===== src/rtl/pc_seq_pkg.sv =====
// Shared types and default constants for the MIPS_32 fetch-stage PC sequencer.
// The optional alignment check is enabled by defining PC_SEQ_ALIGN_CHECK_EN.
package pc_seq_pkg;

   typedef enum logic [1:0] {
      BOOT,
      RUN,
      HOLD
   } state_t;

   typedef enum logic [1:0] {
      NONE,
      REDIR,
      EXC
   } pend_kind_t;

   localparam int          DEF_WIDTH     = 32;
   localparam int          DEF_STEP      = 4;
   localparam logic [31:0] DEF_RESET_VEC = 32'h0000_0000;
   localparam logic [31:0] DEF_EXC_VEC   = 32'h0000_0080;

endpackage : pc_seq_pkg


===== src/rtl/pc_redirect_buf.sv =====
// One-entry pending-redirect buffer: an exception entry is sticky against redirects.
// With PC_SEQ_ALIGN_CHECK_EN defined it also remembers whether the entry was a misaligned redirect.
module pc_redirect_buf
   import pc_seq_pkg::*;
#(
   parameter int WIDTH = DEF_WIDTH
) (
   input  logic             clk,
   input  logic             rst,
   input  logic             wr,
   input  logic             wr_exc,
   input  logic [WIDTH-1:0] wr_target,
`ifdef PC_SEQ_ALIGN_CHECK_EN
   input  logic             wr_mis,
   output logic             mis,
`endif
   input  logic             clr,
   output logic [WIDTH-1:0] target,
   output logic             pend_valid
);

   pend_kind_t kind;
   logic       accept;

   // A redirect may only replace an empty slot or another redirect.
   assign accept     = wr && !(kind == EXC && !wr_exc);
   assign pend_valid = (kind != NONE);

   // NOTE: sequential state uses non-blocking assignments so every register
   // samples the pre-edge values, independent of block ordering.
   always_ff @(posedge clk) begin
      if (rst) begin
         kind <= NONE;
      end else if (clr) begin
         kind <= NONE;
      end else if (accept) begin
         kind <= wr_exc ? EXC : REDIR;
      end
   end

   // NOTE: the stored target is a data register qualified by kind, so it
   // needs no reset; only the control state does.
   always_ff @(posedge clk) begin
      if (!clr && accept) begin
         target <= wr_target;
      end
   end

`ifdef PC_SEQ_ALIGN_CHECK_EN
   always_ff @(posedge clk) begin
      if (rst) begin
         mis <= 1'b0;
      end else if (clr) begin
         mis <= 1'b0;
      end else if (accept) begin
         mis <= wr_mis;
      end
   end
`endif

endmodule : pc_redirect_buf


===== src/rtl/pc_sequencer.sv =====
// Registered fetch PC with step increment, exception/redirect priority, stall hold and pending buffer.
// Optional feature: define PC_SEQ_ALIGN_CHECK_EN to trap misaligned redirect targets and drive misalign.
module pc_sequencer
   import pc_seq_pkg::*;
#(
   parameter int               WIDTH     = DEF_WIDTH,
   parameter int               STEP      = DEF_STEP,
   parameter logic [WIDTH-1:0] RESET_VEC = DEF_RESET_VEC[WIDTH-1:0],
   parameter logic [WIDTH-1:0] EXC_VEC   = DEF_EXC_VEC[WIDTH-1:0]
) (
   input  logic             clk,
   input  logic             rst,
   input  logic             stall,
   input  logic             redir_valid,
   input  logic [WIDTH-1:0] redir_target,
   input  logic             exc_valid,
   output logic [WIDTH-1:0] pc,
   output logic [WIDTH-1:0] pc_seq,
   output logic             pc_valid,
   output logic             pend_valid
`ifdef PC_SEQ_ALIGN_CHECK_EN
   ,
   output logic             misalign
`endif
);

   state_t           state;
   state_t           state_nxt;
   logic [WIDTH-1:0] pc_next;
   logic [WIDTH-1:0] redir_eff;
   logic [WIDTH-1:0] buf_target;
   logic             advance;
   logic             capture;

   assign pc_seq  = pc + WIDTH'(STEP);
   assign advance = (state != BOOT) && !stall;
   assign capture = (exc_valid || redir_valid) && (state == BOOT || stall);

`ifdef PC_SEQ_ALIGN_CHECK_EN
   localparam logic [WIDTH-1:0] ALIGN_MASK = WIDTH'(STEP - 1);

   logic redir_mis;
   logic buf_mis;
   logic sel_mis;

   assign redir_mis = |(redir_target & ALIGN_MASK);
   assign redir_eff = redir_mis ? EXC_VEC : redir_target;
   assign sel_mis   = advance && !exc_valid &&
                      (redir_valid ? redir_mis : (pend_valid && buf_mis));
`else
   assign redir_eff = redir_target;
`endif

   pc_redirect_buf #(
      .WIDTH(WIDTH)
   ) u_buf (
      .clk       (clk),
      .rst       (rst),
      .wr        (capture),
      .wr_exc    (exc_valid),
      .wr_target (exc_valid ? EXC_VEC : redir_eff),
`ifdef PC_SEQ_ALIGN_CHECK_EN
      .wr_mis    (!exc_valid && redir_mis),
      .mis       (buf_mis),
`endif
      .clr       (advance),
      .target    (buf_target),
      .pend_valid(pend_valid)
   );

   // NOTE: every output of this block gets a default first, so no path
   // leaves a variable unassigned and no latch is inferred.
   always_comb begin
      state_nxt = state;
      pc_next   = pc;
      case (state)
         BOOT:    state_nxt = RUN;
         RUN:     if (stall && (exc_valid || redir_valid)) state_nxt = HOLD;
         HOLD:    if (!stall) state_nxt = RUN;
         default: state_nxt = BOOT;
      endcase
      if (advance) begin
         if (exc_valid)        pc_next = EXC_VEC;
         else if (redir_valid) pc_next = redir_eff;
         else if (pend_valid)  pc_next = buf_target;
         else                  pc_next = pc_seq;
      end
   end

   always_ff @(posedge clk) begin
      if (rst) begin
         state    <= BOOT;
         pc       <= RESET_VEC;
         pc_valid <= 1'b0;
      end else begin
         state    <= state_nxt;
         pc       <= pc_next;
         // Every non-reset edge leaves BOOT or later, so the PC is valid from here on.
         pc_valid <= 1'b1;
      end
   end

`ifdef PC_SEQ_ALIGN_CHECK_EN
   always_ff @(posedge clk) begin
      if (rst) misalign <= 1'b0;
      else     misalign <= sel_mis;
   end
`endif

endmodule : pc_sequencer


===== config.mk =====
export PLATFORM = ihp-sg13g2
export DESIGN_NAME = pc_sequencer
export DESIGN_NICKNAME = d
export VERILOG_FILES = /design/src/rtl/pc_seq_pkg.sv /design/src/rtl/pc_redirect_buf.sv /design/src/rtl/pc_sequencer.sv
export SDC_FILE = /design/constraint.sdc
export NUM_CORES = 1
export LEC_CHECK = 0
export BUFFER_PORTS_ARGS = -buffer_cell sg13g2_buf_4
export CORE_ASPECT_RATIO = 1.2
export CORE_MARGIN = 20
export CORE_UTILIZATION = 40
export CTS_CLUSTER_DIAMETER = 30
export DETAILED_ROUTE_END_ITERATION = 6
export PLACE_DENSITY = 0.63
export SYNTH_ARGS = -nofsm -noshare
export SYNTH_HDL_FRONTEND = slang
export SYNTH_SLANG_ARGS = --single-unit

===== constraint.sdc =====
create_clock -name clk -period 2.3 [get_ports clk]
set_input_delay 0.115 -clock clk [delete_from_list [all_inputs] [get_ports clk]]
set_output_delay 0.115 -clock clk [all_outputs]
set_load 0.01 [all_outputs]

==> qor.csv, run 1 <==
stage,metric,value,unit
run_status,outcome,"finished, violations left",
run_status,violated checks,fanout limit,
placed_design,Port Buf Inserts,102,
finish,"Core Util, Final",58.2,%
timing,Max-slew headroom,86.4,%
cts,"Clk pin slew, worst setup/hold paths",30,ps
cts,worst skew pair latency,300,ps
finish,nets,706,
timing,fmax,516,MHz
cts,clock buffer depth,2,
route,Metal3 Wirelength,8.07,mm
setup_path,crit path launch type,flop,
floorplan,Starting Density,41.6,%
floorplan,width of the die,164,um
power,LEAKAGE,535,nW
timing,Post-Route Setup TNS,0,ps
route,initial DRC count,211,
timing,skew final,5.74,ps
timing,Worst Max-Slew Pin Slew,341,ps
power,Peak VDD IR,5.80,mV
route,total wire length,18.1,mm
setup_path,critical path class,reg -> out,
setup_path,worst setup path start,pc[4],
global_route,largest net degree at the start of global routing,17,
route,routed length on Metal2,9.41,mm
global_route,initial antenna violation count,0,
setup_path,crit path DAT,1820,ps
timing,Final Cycle Share,84.2,%
cts,post-CTS setup buffers,0,
floorplan,top-level I/O count,103,
synth,Yosys cell types,29,
synth,Mapped Cells,470,
cts,CTS tree,built,
setup_path,R2R setup slack,680,ps
synth,Yosys top cell by area,dfrbpq_1,
global_route,Tot GR Track Use,8.04,%
global_route,final global-route overflow total,0,
placed_design,routability cong.,0.504,
placed_design,detailed-placement wirelength estimate,14.6,mm
finish,ratio of cells with drive above 1 in the final layout,17.6,%
cts,clock root cell,buf_8,
synth,Yosys Warn Count,1,
route,Remaining DRCs,0,
floorplan,core footprint,0.0177,mm^2
floorplan,full die area,0.0310,mm^2
synth,top post-synthesis cells by area,"dfrbpq_1, a221oi_1, xnor2_1, a22oi_1, inv_1",
finish,cell area after layout,0.0103,mm^2
setup_path,worst path required time,2180,ps
timing,post-layout min period,1940,ps
floorplan,Well Taps,0,
synth,commonest cells in the netlist,"dfrbpq_1, inv_1, a221oi_1, a22oi_1, buf_1",
placed_design,dpl cell area,0.00921,mm^2
setup_path,CP endpoint kind,output port,
route,via count,4067,
route,DRT antenna net count,0,
global_route,first-pass GRT wire length,27.9,mm
timing,Final Hold Vio Count,0,
synth,most frequent cell after synthesis,dfrbpq_1,
timing,Finish-stage setup viols,0,
timing,RSZ-0062 raised after global routing,no,
setup_path,reg2reg end,pc[13],
cts,CTS Buf Count,17,
synth,"Cell Area, Synth",0.00738,mm^2
setup_path,worst setup path end,pc_seq[13],
timing,pins over their fanout limit,1,
setup_path,reg2reg start,pc[4],
route,First-pass DRT Iterations,4,
timing,Final Max Slew Viols,0,
synth,Main synth FF type,dfrbpq_1,
worst_hold_path,Min-Delay Path Class,in -> reg,
synth,post-synthesis average cell area,15.7,um^2
finish,antenna diode count,0,
placed_design,placed instance count,632,
synth,Synth Register Bits,69,
synth,Synth top area share,45.8,%
route,Metal4 routed WL,630,um
setup_path,reg2reg path depth,6,
cts,CTS sink cnt,69,
flow_run,Max Cap Viol,0,
floorplan,die height,189,um
route,Vias/cell,6.00,
finish,Final Non-Filler Cells,678,
floorplan,std cell rows,38,
finish,area grow syn2layout,39.8,%
power,Power Density,361,mW/mm^2
cts,H-tree depth,4,
synth,sequential share of the synthesized area,45.8,%
setup_path,"critical path fanouts, max",8,
route,wire per inst,26.7,um
global_route,number of global-route vias before repair,4152,
placed cells by master, fill, tap and decap left out, drive strengths merged, types with 5 or more instances in the layout:
| cell | n |
|---|---|
| nand2 | 29 |
| o21ai | 28 |
| xnor2 | 25 |
| dfrbpq | 69 |
| a21oi | 19 |
| a21o | 10 |
| nor2b | 6 |
| a221oi | 41 |
| tiehi | 69 |
| and4 | 8 |
| nand4 | 15 |
| nor3 | 14 |
| nand3 | 24 |
| nor2 | 9 |
| dlygate4sd3 | 18 |
| a22oi | 33 |
| and2 | 8 |
| inv | 67 |
| buf | 160 |
| mux2 | 5 |
stage by stage:
stage          worst slack [ps]  hold WS (ps)  total power (W)
2_1_floorplan               977           206          0.00201
3_3_place_gp                746           291          0.00223
3_5_place_dp                681           294          0.00224
4_1_cts                     349         0.289          0.00376
5_1_grt                     206          1.63          0.00386
6_report                    364          11.1          0.00373
worst max-delay path: stages, from the launching register on:
cell      delay, ps
dfrbpq_1        230
and4_1          230
buf_1           190
nand4_1         300
nor3_1          280
xnor2_1         160
buf_4           140
registers in the layout, summed over array words and instances, names as in the netlist:
name / cells
u_buf.kind: 2
state: 2
pc_valid: 1
u_buf.target: 32
pc: 32
how the worst min path moves through the flow:
stage | depth (start not counted) | slack (ps) | end | from
finish | 3 | 10 | u_buf.target[26] | redir_target[26]
global route | 3 | 2 | u_buf.target[14] | redir_target[14]
CTS | 3 | 0.3 | u_buf.target[26] | redir_target[26]
detailed placement | 2 | 290 | u_buf.target[7] | u_buf.target[7]
global placement | 2 | 290 | pc[3] | u_buf.target[3]
floorplan | 1 | 210 | state[0] | stall
layout make-up:
class | instances | area (um^2)
fill | 951 | 7400
sequential | 69 | 3380
multi-input combinational | 295 | 3250
timing repair buffer | 161 | 2070
clock buffer | 17 | 749
tie | 69 | 501
inverter | 56 | 305
clock inverter | 11 | 59.9
where the power goes:
| group | total [W] | switching [W] | internal, W |
|---|---|---|---|
| clock | 0.00149 | 0.000433 | 0.00105 |
| combinational | 0.000432 | 0.000221 | 0.000210 |
| sequential | 0.00181 | 0.0000605 | 0.00175 |
logic make-up after synthesis:
| logic type | synth area share (%) |
|---|---|
| AOI/OAI and AO/OA | 20.4 |
| xor gates and xnor gates | 5.71 |
| buffers and inverters | 10.1 |
| muxes | 1.23 |
| DFF | 45.8 |
| and+or+nand+nor | 16.6 |
| other | 0.0984 |
routing by layer:
layer	vias to the layer above	share of wire [%]	track usage, %
Metal5	-	0	0
Metal4	0	3.5	0.0432
Metal3	132	45	12.8
Metal2	1845	52	20.0
Metal1	2090	-	-
what timing repair did:
action                                 in CTS  in global routing
gates resized for setup                     0                  0
endpoints found under the hold margin      18                  0
hold buffers                               18                  0
Power figures use the tool's default switching activity.
==> run 2: changes to the inputs <==
Settings changed: PLACE_DENSITY 0.63 to 0.66.
Clock period 2.3 ns to 1.7 ns, I/O delays scaled along.
==> run 2 against run 1 <==
The run still ends with fanout limit unresolved. Worst hold slack improved by 25 ps. Design area rose by 4.9%. First-iteration DRC count grew 27%. Wire length up 5.3%. Critical endpoint is now pc_seq[25]. Largest cell class unchanged.
==> qor.csv, run 2 (same netlist as run 1, synthesis figures left out) <==
stage,metric,value,unit,change
placed_design,Place WS,213,ps,-469 ps
run_status,outcome,"finished, violations left",,
global_route,GRT Max-Usage Layer,Metal2,,
timing,PnR worst setup slack,101,ps,-263 ps
cts,CTS sink cnt,69,,unchanged
flow_run,Max Cap Viol,0,,unchanged
setup_path,"Largest stage delay, worst path",250,ps,-50 ps
finish,fill cell count,937,,-1.5%
global_route,first-pass GRT wire length,28.7,mm,+3.0%
route,First-pass DRT Iterations,4,,unchanged
floorplan,full die area,0.0310,mm^2,unchanged
setup_path,CP cell instances,and4_2 > and4_2 > and4_2 > buf_1 > xnor2_1 > buf_4,,
worst_hold_path,Hold Path Sink,pc[26],,
timing,Worst Max-Slew Pin Slew,298,ps,-42.5 ps
setup_path,"CP delay by family, top",simple AND/OR/NAND/NOR gates,,
route,Vias/cell,5.92,,-1.3%
global_route,largest net degree at the start of global routing,17,,unchanged
global_route,GR Util Metal3,12.8,%,about the same
timing,Finish-stage setup viols,0,,unchanged
finish,"most common cell after layout, fill and taps aside",buf_4,,
placed_design,detailed-placement wirelength estimate,14.6,mm,+0.37%
setup_path,WP buf/inv,2,,unchanged
setup_path,CP most frequent cell,and4_2,,
route,DRT antenna net count,0,,unchanged
placed_design,routability cong.,0.508,,+0.77%
power,Power Density,471,mW/mm^2,+30%
floorplan,top-level I/O count,103,,unchanged
finish,nets,744,,+5.4%
cts,clock root cell,buf_8,,
finish,area grow syn2layout,46.6,%,
setup_path,CP endpoint kind,output port,,
timing,Final Max Slew Viols,0,,unchanged
finish,Top Registers,"pc: 32 flops, u_buf.target: 32 flops",,
run_status,violated checks,fanout limit,,
worst_hold_path,Min-Delay Path Class,in -> reg,,
setup_path,critical path class,reg -> out,,
worst_hold_path,hold_sp,rst,,
placed_design,Port Buf Inserts,102,,unchanged
setup_path,reg2reg end,pc[17],,
floorplan,Well Taps,0,,unchanged
placed_design,placed instance count,642,,+1.6%
timing,skew final,5.43,ps,-0.312 ps
global_route,Tot GR Track Use,8.31,%,+0.27 points
cts,CTS Buf Count,17,,unchanged
setup_path,reg2reg path depth,7,,+1
floorplan,Starting Density,41.6,%,unchanged
floorplan,die height,189,um,unchanged
setup_path,crit path launch type,flop,,
setup_path,crit path DAT,1510,ps,-310 ps
setup_path,Crit-path slowest cell,and4_2,,
timing,post-layout min period,1600,ps,
route,total wire length,19.1,mm,+5.3%
floorplan,width of the die,164,um,unchanged
finish,"Core Util, Final",61.0,%,+2.8 points
global_route,Metal4 usage,0.0432,%,unchanged
global_route,initial antenna violation count,0,,unchanged
setup_path,worst path required time,1620,ps,-560 ps
setup_path,"critical path fanouts, max",6,,-2
setup_path,R2R setup slack,320,ps,-360 ps
timing,Post-Route Setup TNS,0,ps,unchanged
route,via count,4237,,+4.2%
finish,antenna diode count,0,,unchanged
cts,worst skew pair latency,300,ps,about the same
route,initial DRC count,267,,+27%
route,wire per inst,26.6,um,-0.25%
floorplan,std cell rows,38,,unchanged
power,Peak VDD IR,9.66,mV,+67%
cts,clock buffer depth,2,,unchanged
timing,Final Cycle Share,94.1,%,
global_route,number of global-route vias before repair,4278,,+3.0%
setup_path,reg2reg start,pc[5],,
power,Final Power,0.00510,W,+37%
timing,fmax,625,MHz,
finish,ratio of cells with drive above 1 in the final layout,20.3,%,+2.7 points
route,Remaining DRCs,0,,unchanged
global_route,final global-route overflow total,0,,unchanged
power,LEAKAGE,513,nW,-4.1%
timing,Final Hold Vio Count,0,,unchanged
timing,pins over their fanout limit,1,,unchanged
timing,Max-slew headroom,88.1,%,+1.7 points
cts,H-tree depth,4,,unchanged
global_route,Metal2 Use GR,21.3,%,+1.2 points
cts,"Clk pin slew, worst setup/hold paths",30,ps,about the same
cts,CTS tree,built,,
finish,Final Non-Filler Cells,716,,+5.6%
worst_hold_path,hold depth,3,,unchanged
floorplan,core footprint,0.0177,mm^2,unchanged
finish,most frequent cells in the layout,"buf_4, tiehi, inv_1",,
[run 2: changes by cell type in the layout (fill, tap and decap cells not counted), moves of 5 or more]
| cell | previous run | this run |
|---|---|---|
| dlygate4sd3_1 | 18 | 33 |
| buf_2 | 0 | 7 |
| and4_1 | 8 | 3 |
| dfrbpq_1 | 69 | 64 |
| buf_1 | 41 | 55 |
| dfrbpq_2 | 0 | 5 |
| and4_2 | 0 | 5 |
[run 2: per-layer routing]
layer   share of wire (%)  wire length [um]
Metal2                 54             10200
Metal4                4.0               769
Metal3                 42              8080
Metal5                  0                 0
[run 2: power by group]
part / internal, W / switching, W
registers: 0.00237 / 0.0000802
logic: 0.000307 / 0.000311
clock network: 0.00143 / 0.000605
total: 0.00410 / 0.000997
[run 2: layout make-up]
class / instances / area (um^2) / share of cell area (%)
Inverter: 56 / 305 / 2.82
Sequential cell: 69 / 3390 / 31.3
Tie cell: 69 / 501 / 4.63
Multi-Input combinational cell: 295 / 3300 / 30.5
Clock buffer: 17 / 749 / 6.93
Clock inverter: 11 / 59.9 / 0.554
Timing Repair Buffer: 199 / 2510 / 23.2
[run 2: how the worst max path moves through the flow]
stage,depth (start not counted),slack [ps],startpoint,to
4_1_cts,6,-0.3,pc[3],pc_seq[26]
5_1_grt,6,-20,pc[5],pc_seq[17]
2_1_floorplan,7,380,pc[3],pc[21]
6_report,6,100,pc[5],pc_seq[25]
3_3_place_gp,6,280,pc[3],pc[16]
3_5_place_dp,6,210,pc[3],pc[16]
[run 2: tightest hold or removal path: stages]
cell	delay (ps)
buf_4	80
a221oi_1	40
nand3b_1	90
[run 2: what timing repair did]
| item | 4_1_cts | 5_1_grt |
|---|---|---|
| hold buffers | 33 | 0 |
| endpoints found under the setup margin | 11 | 16 |
| setup buffers | 2 | 11 |
| hold endpoints to repair | 34 | 0 |
| gates resized for setup | 2 | 16 |
| pin swaps | 4 | 8 |
[run 2: stage by stage]
stage,area (um^2),hold WS [ps]
global placement,9290,267
global route,10800,7.32
floorplan,7870,176
CTS,10700,21.4
detailed placement,9290,269
finish,10800,36.3
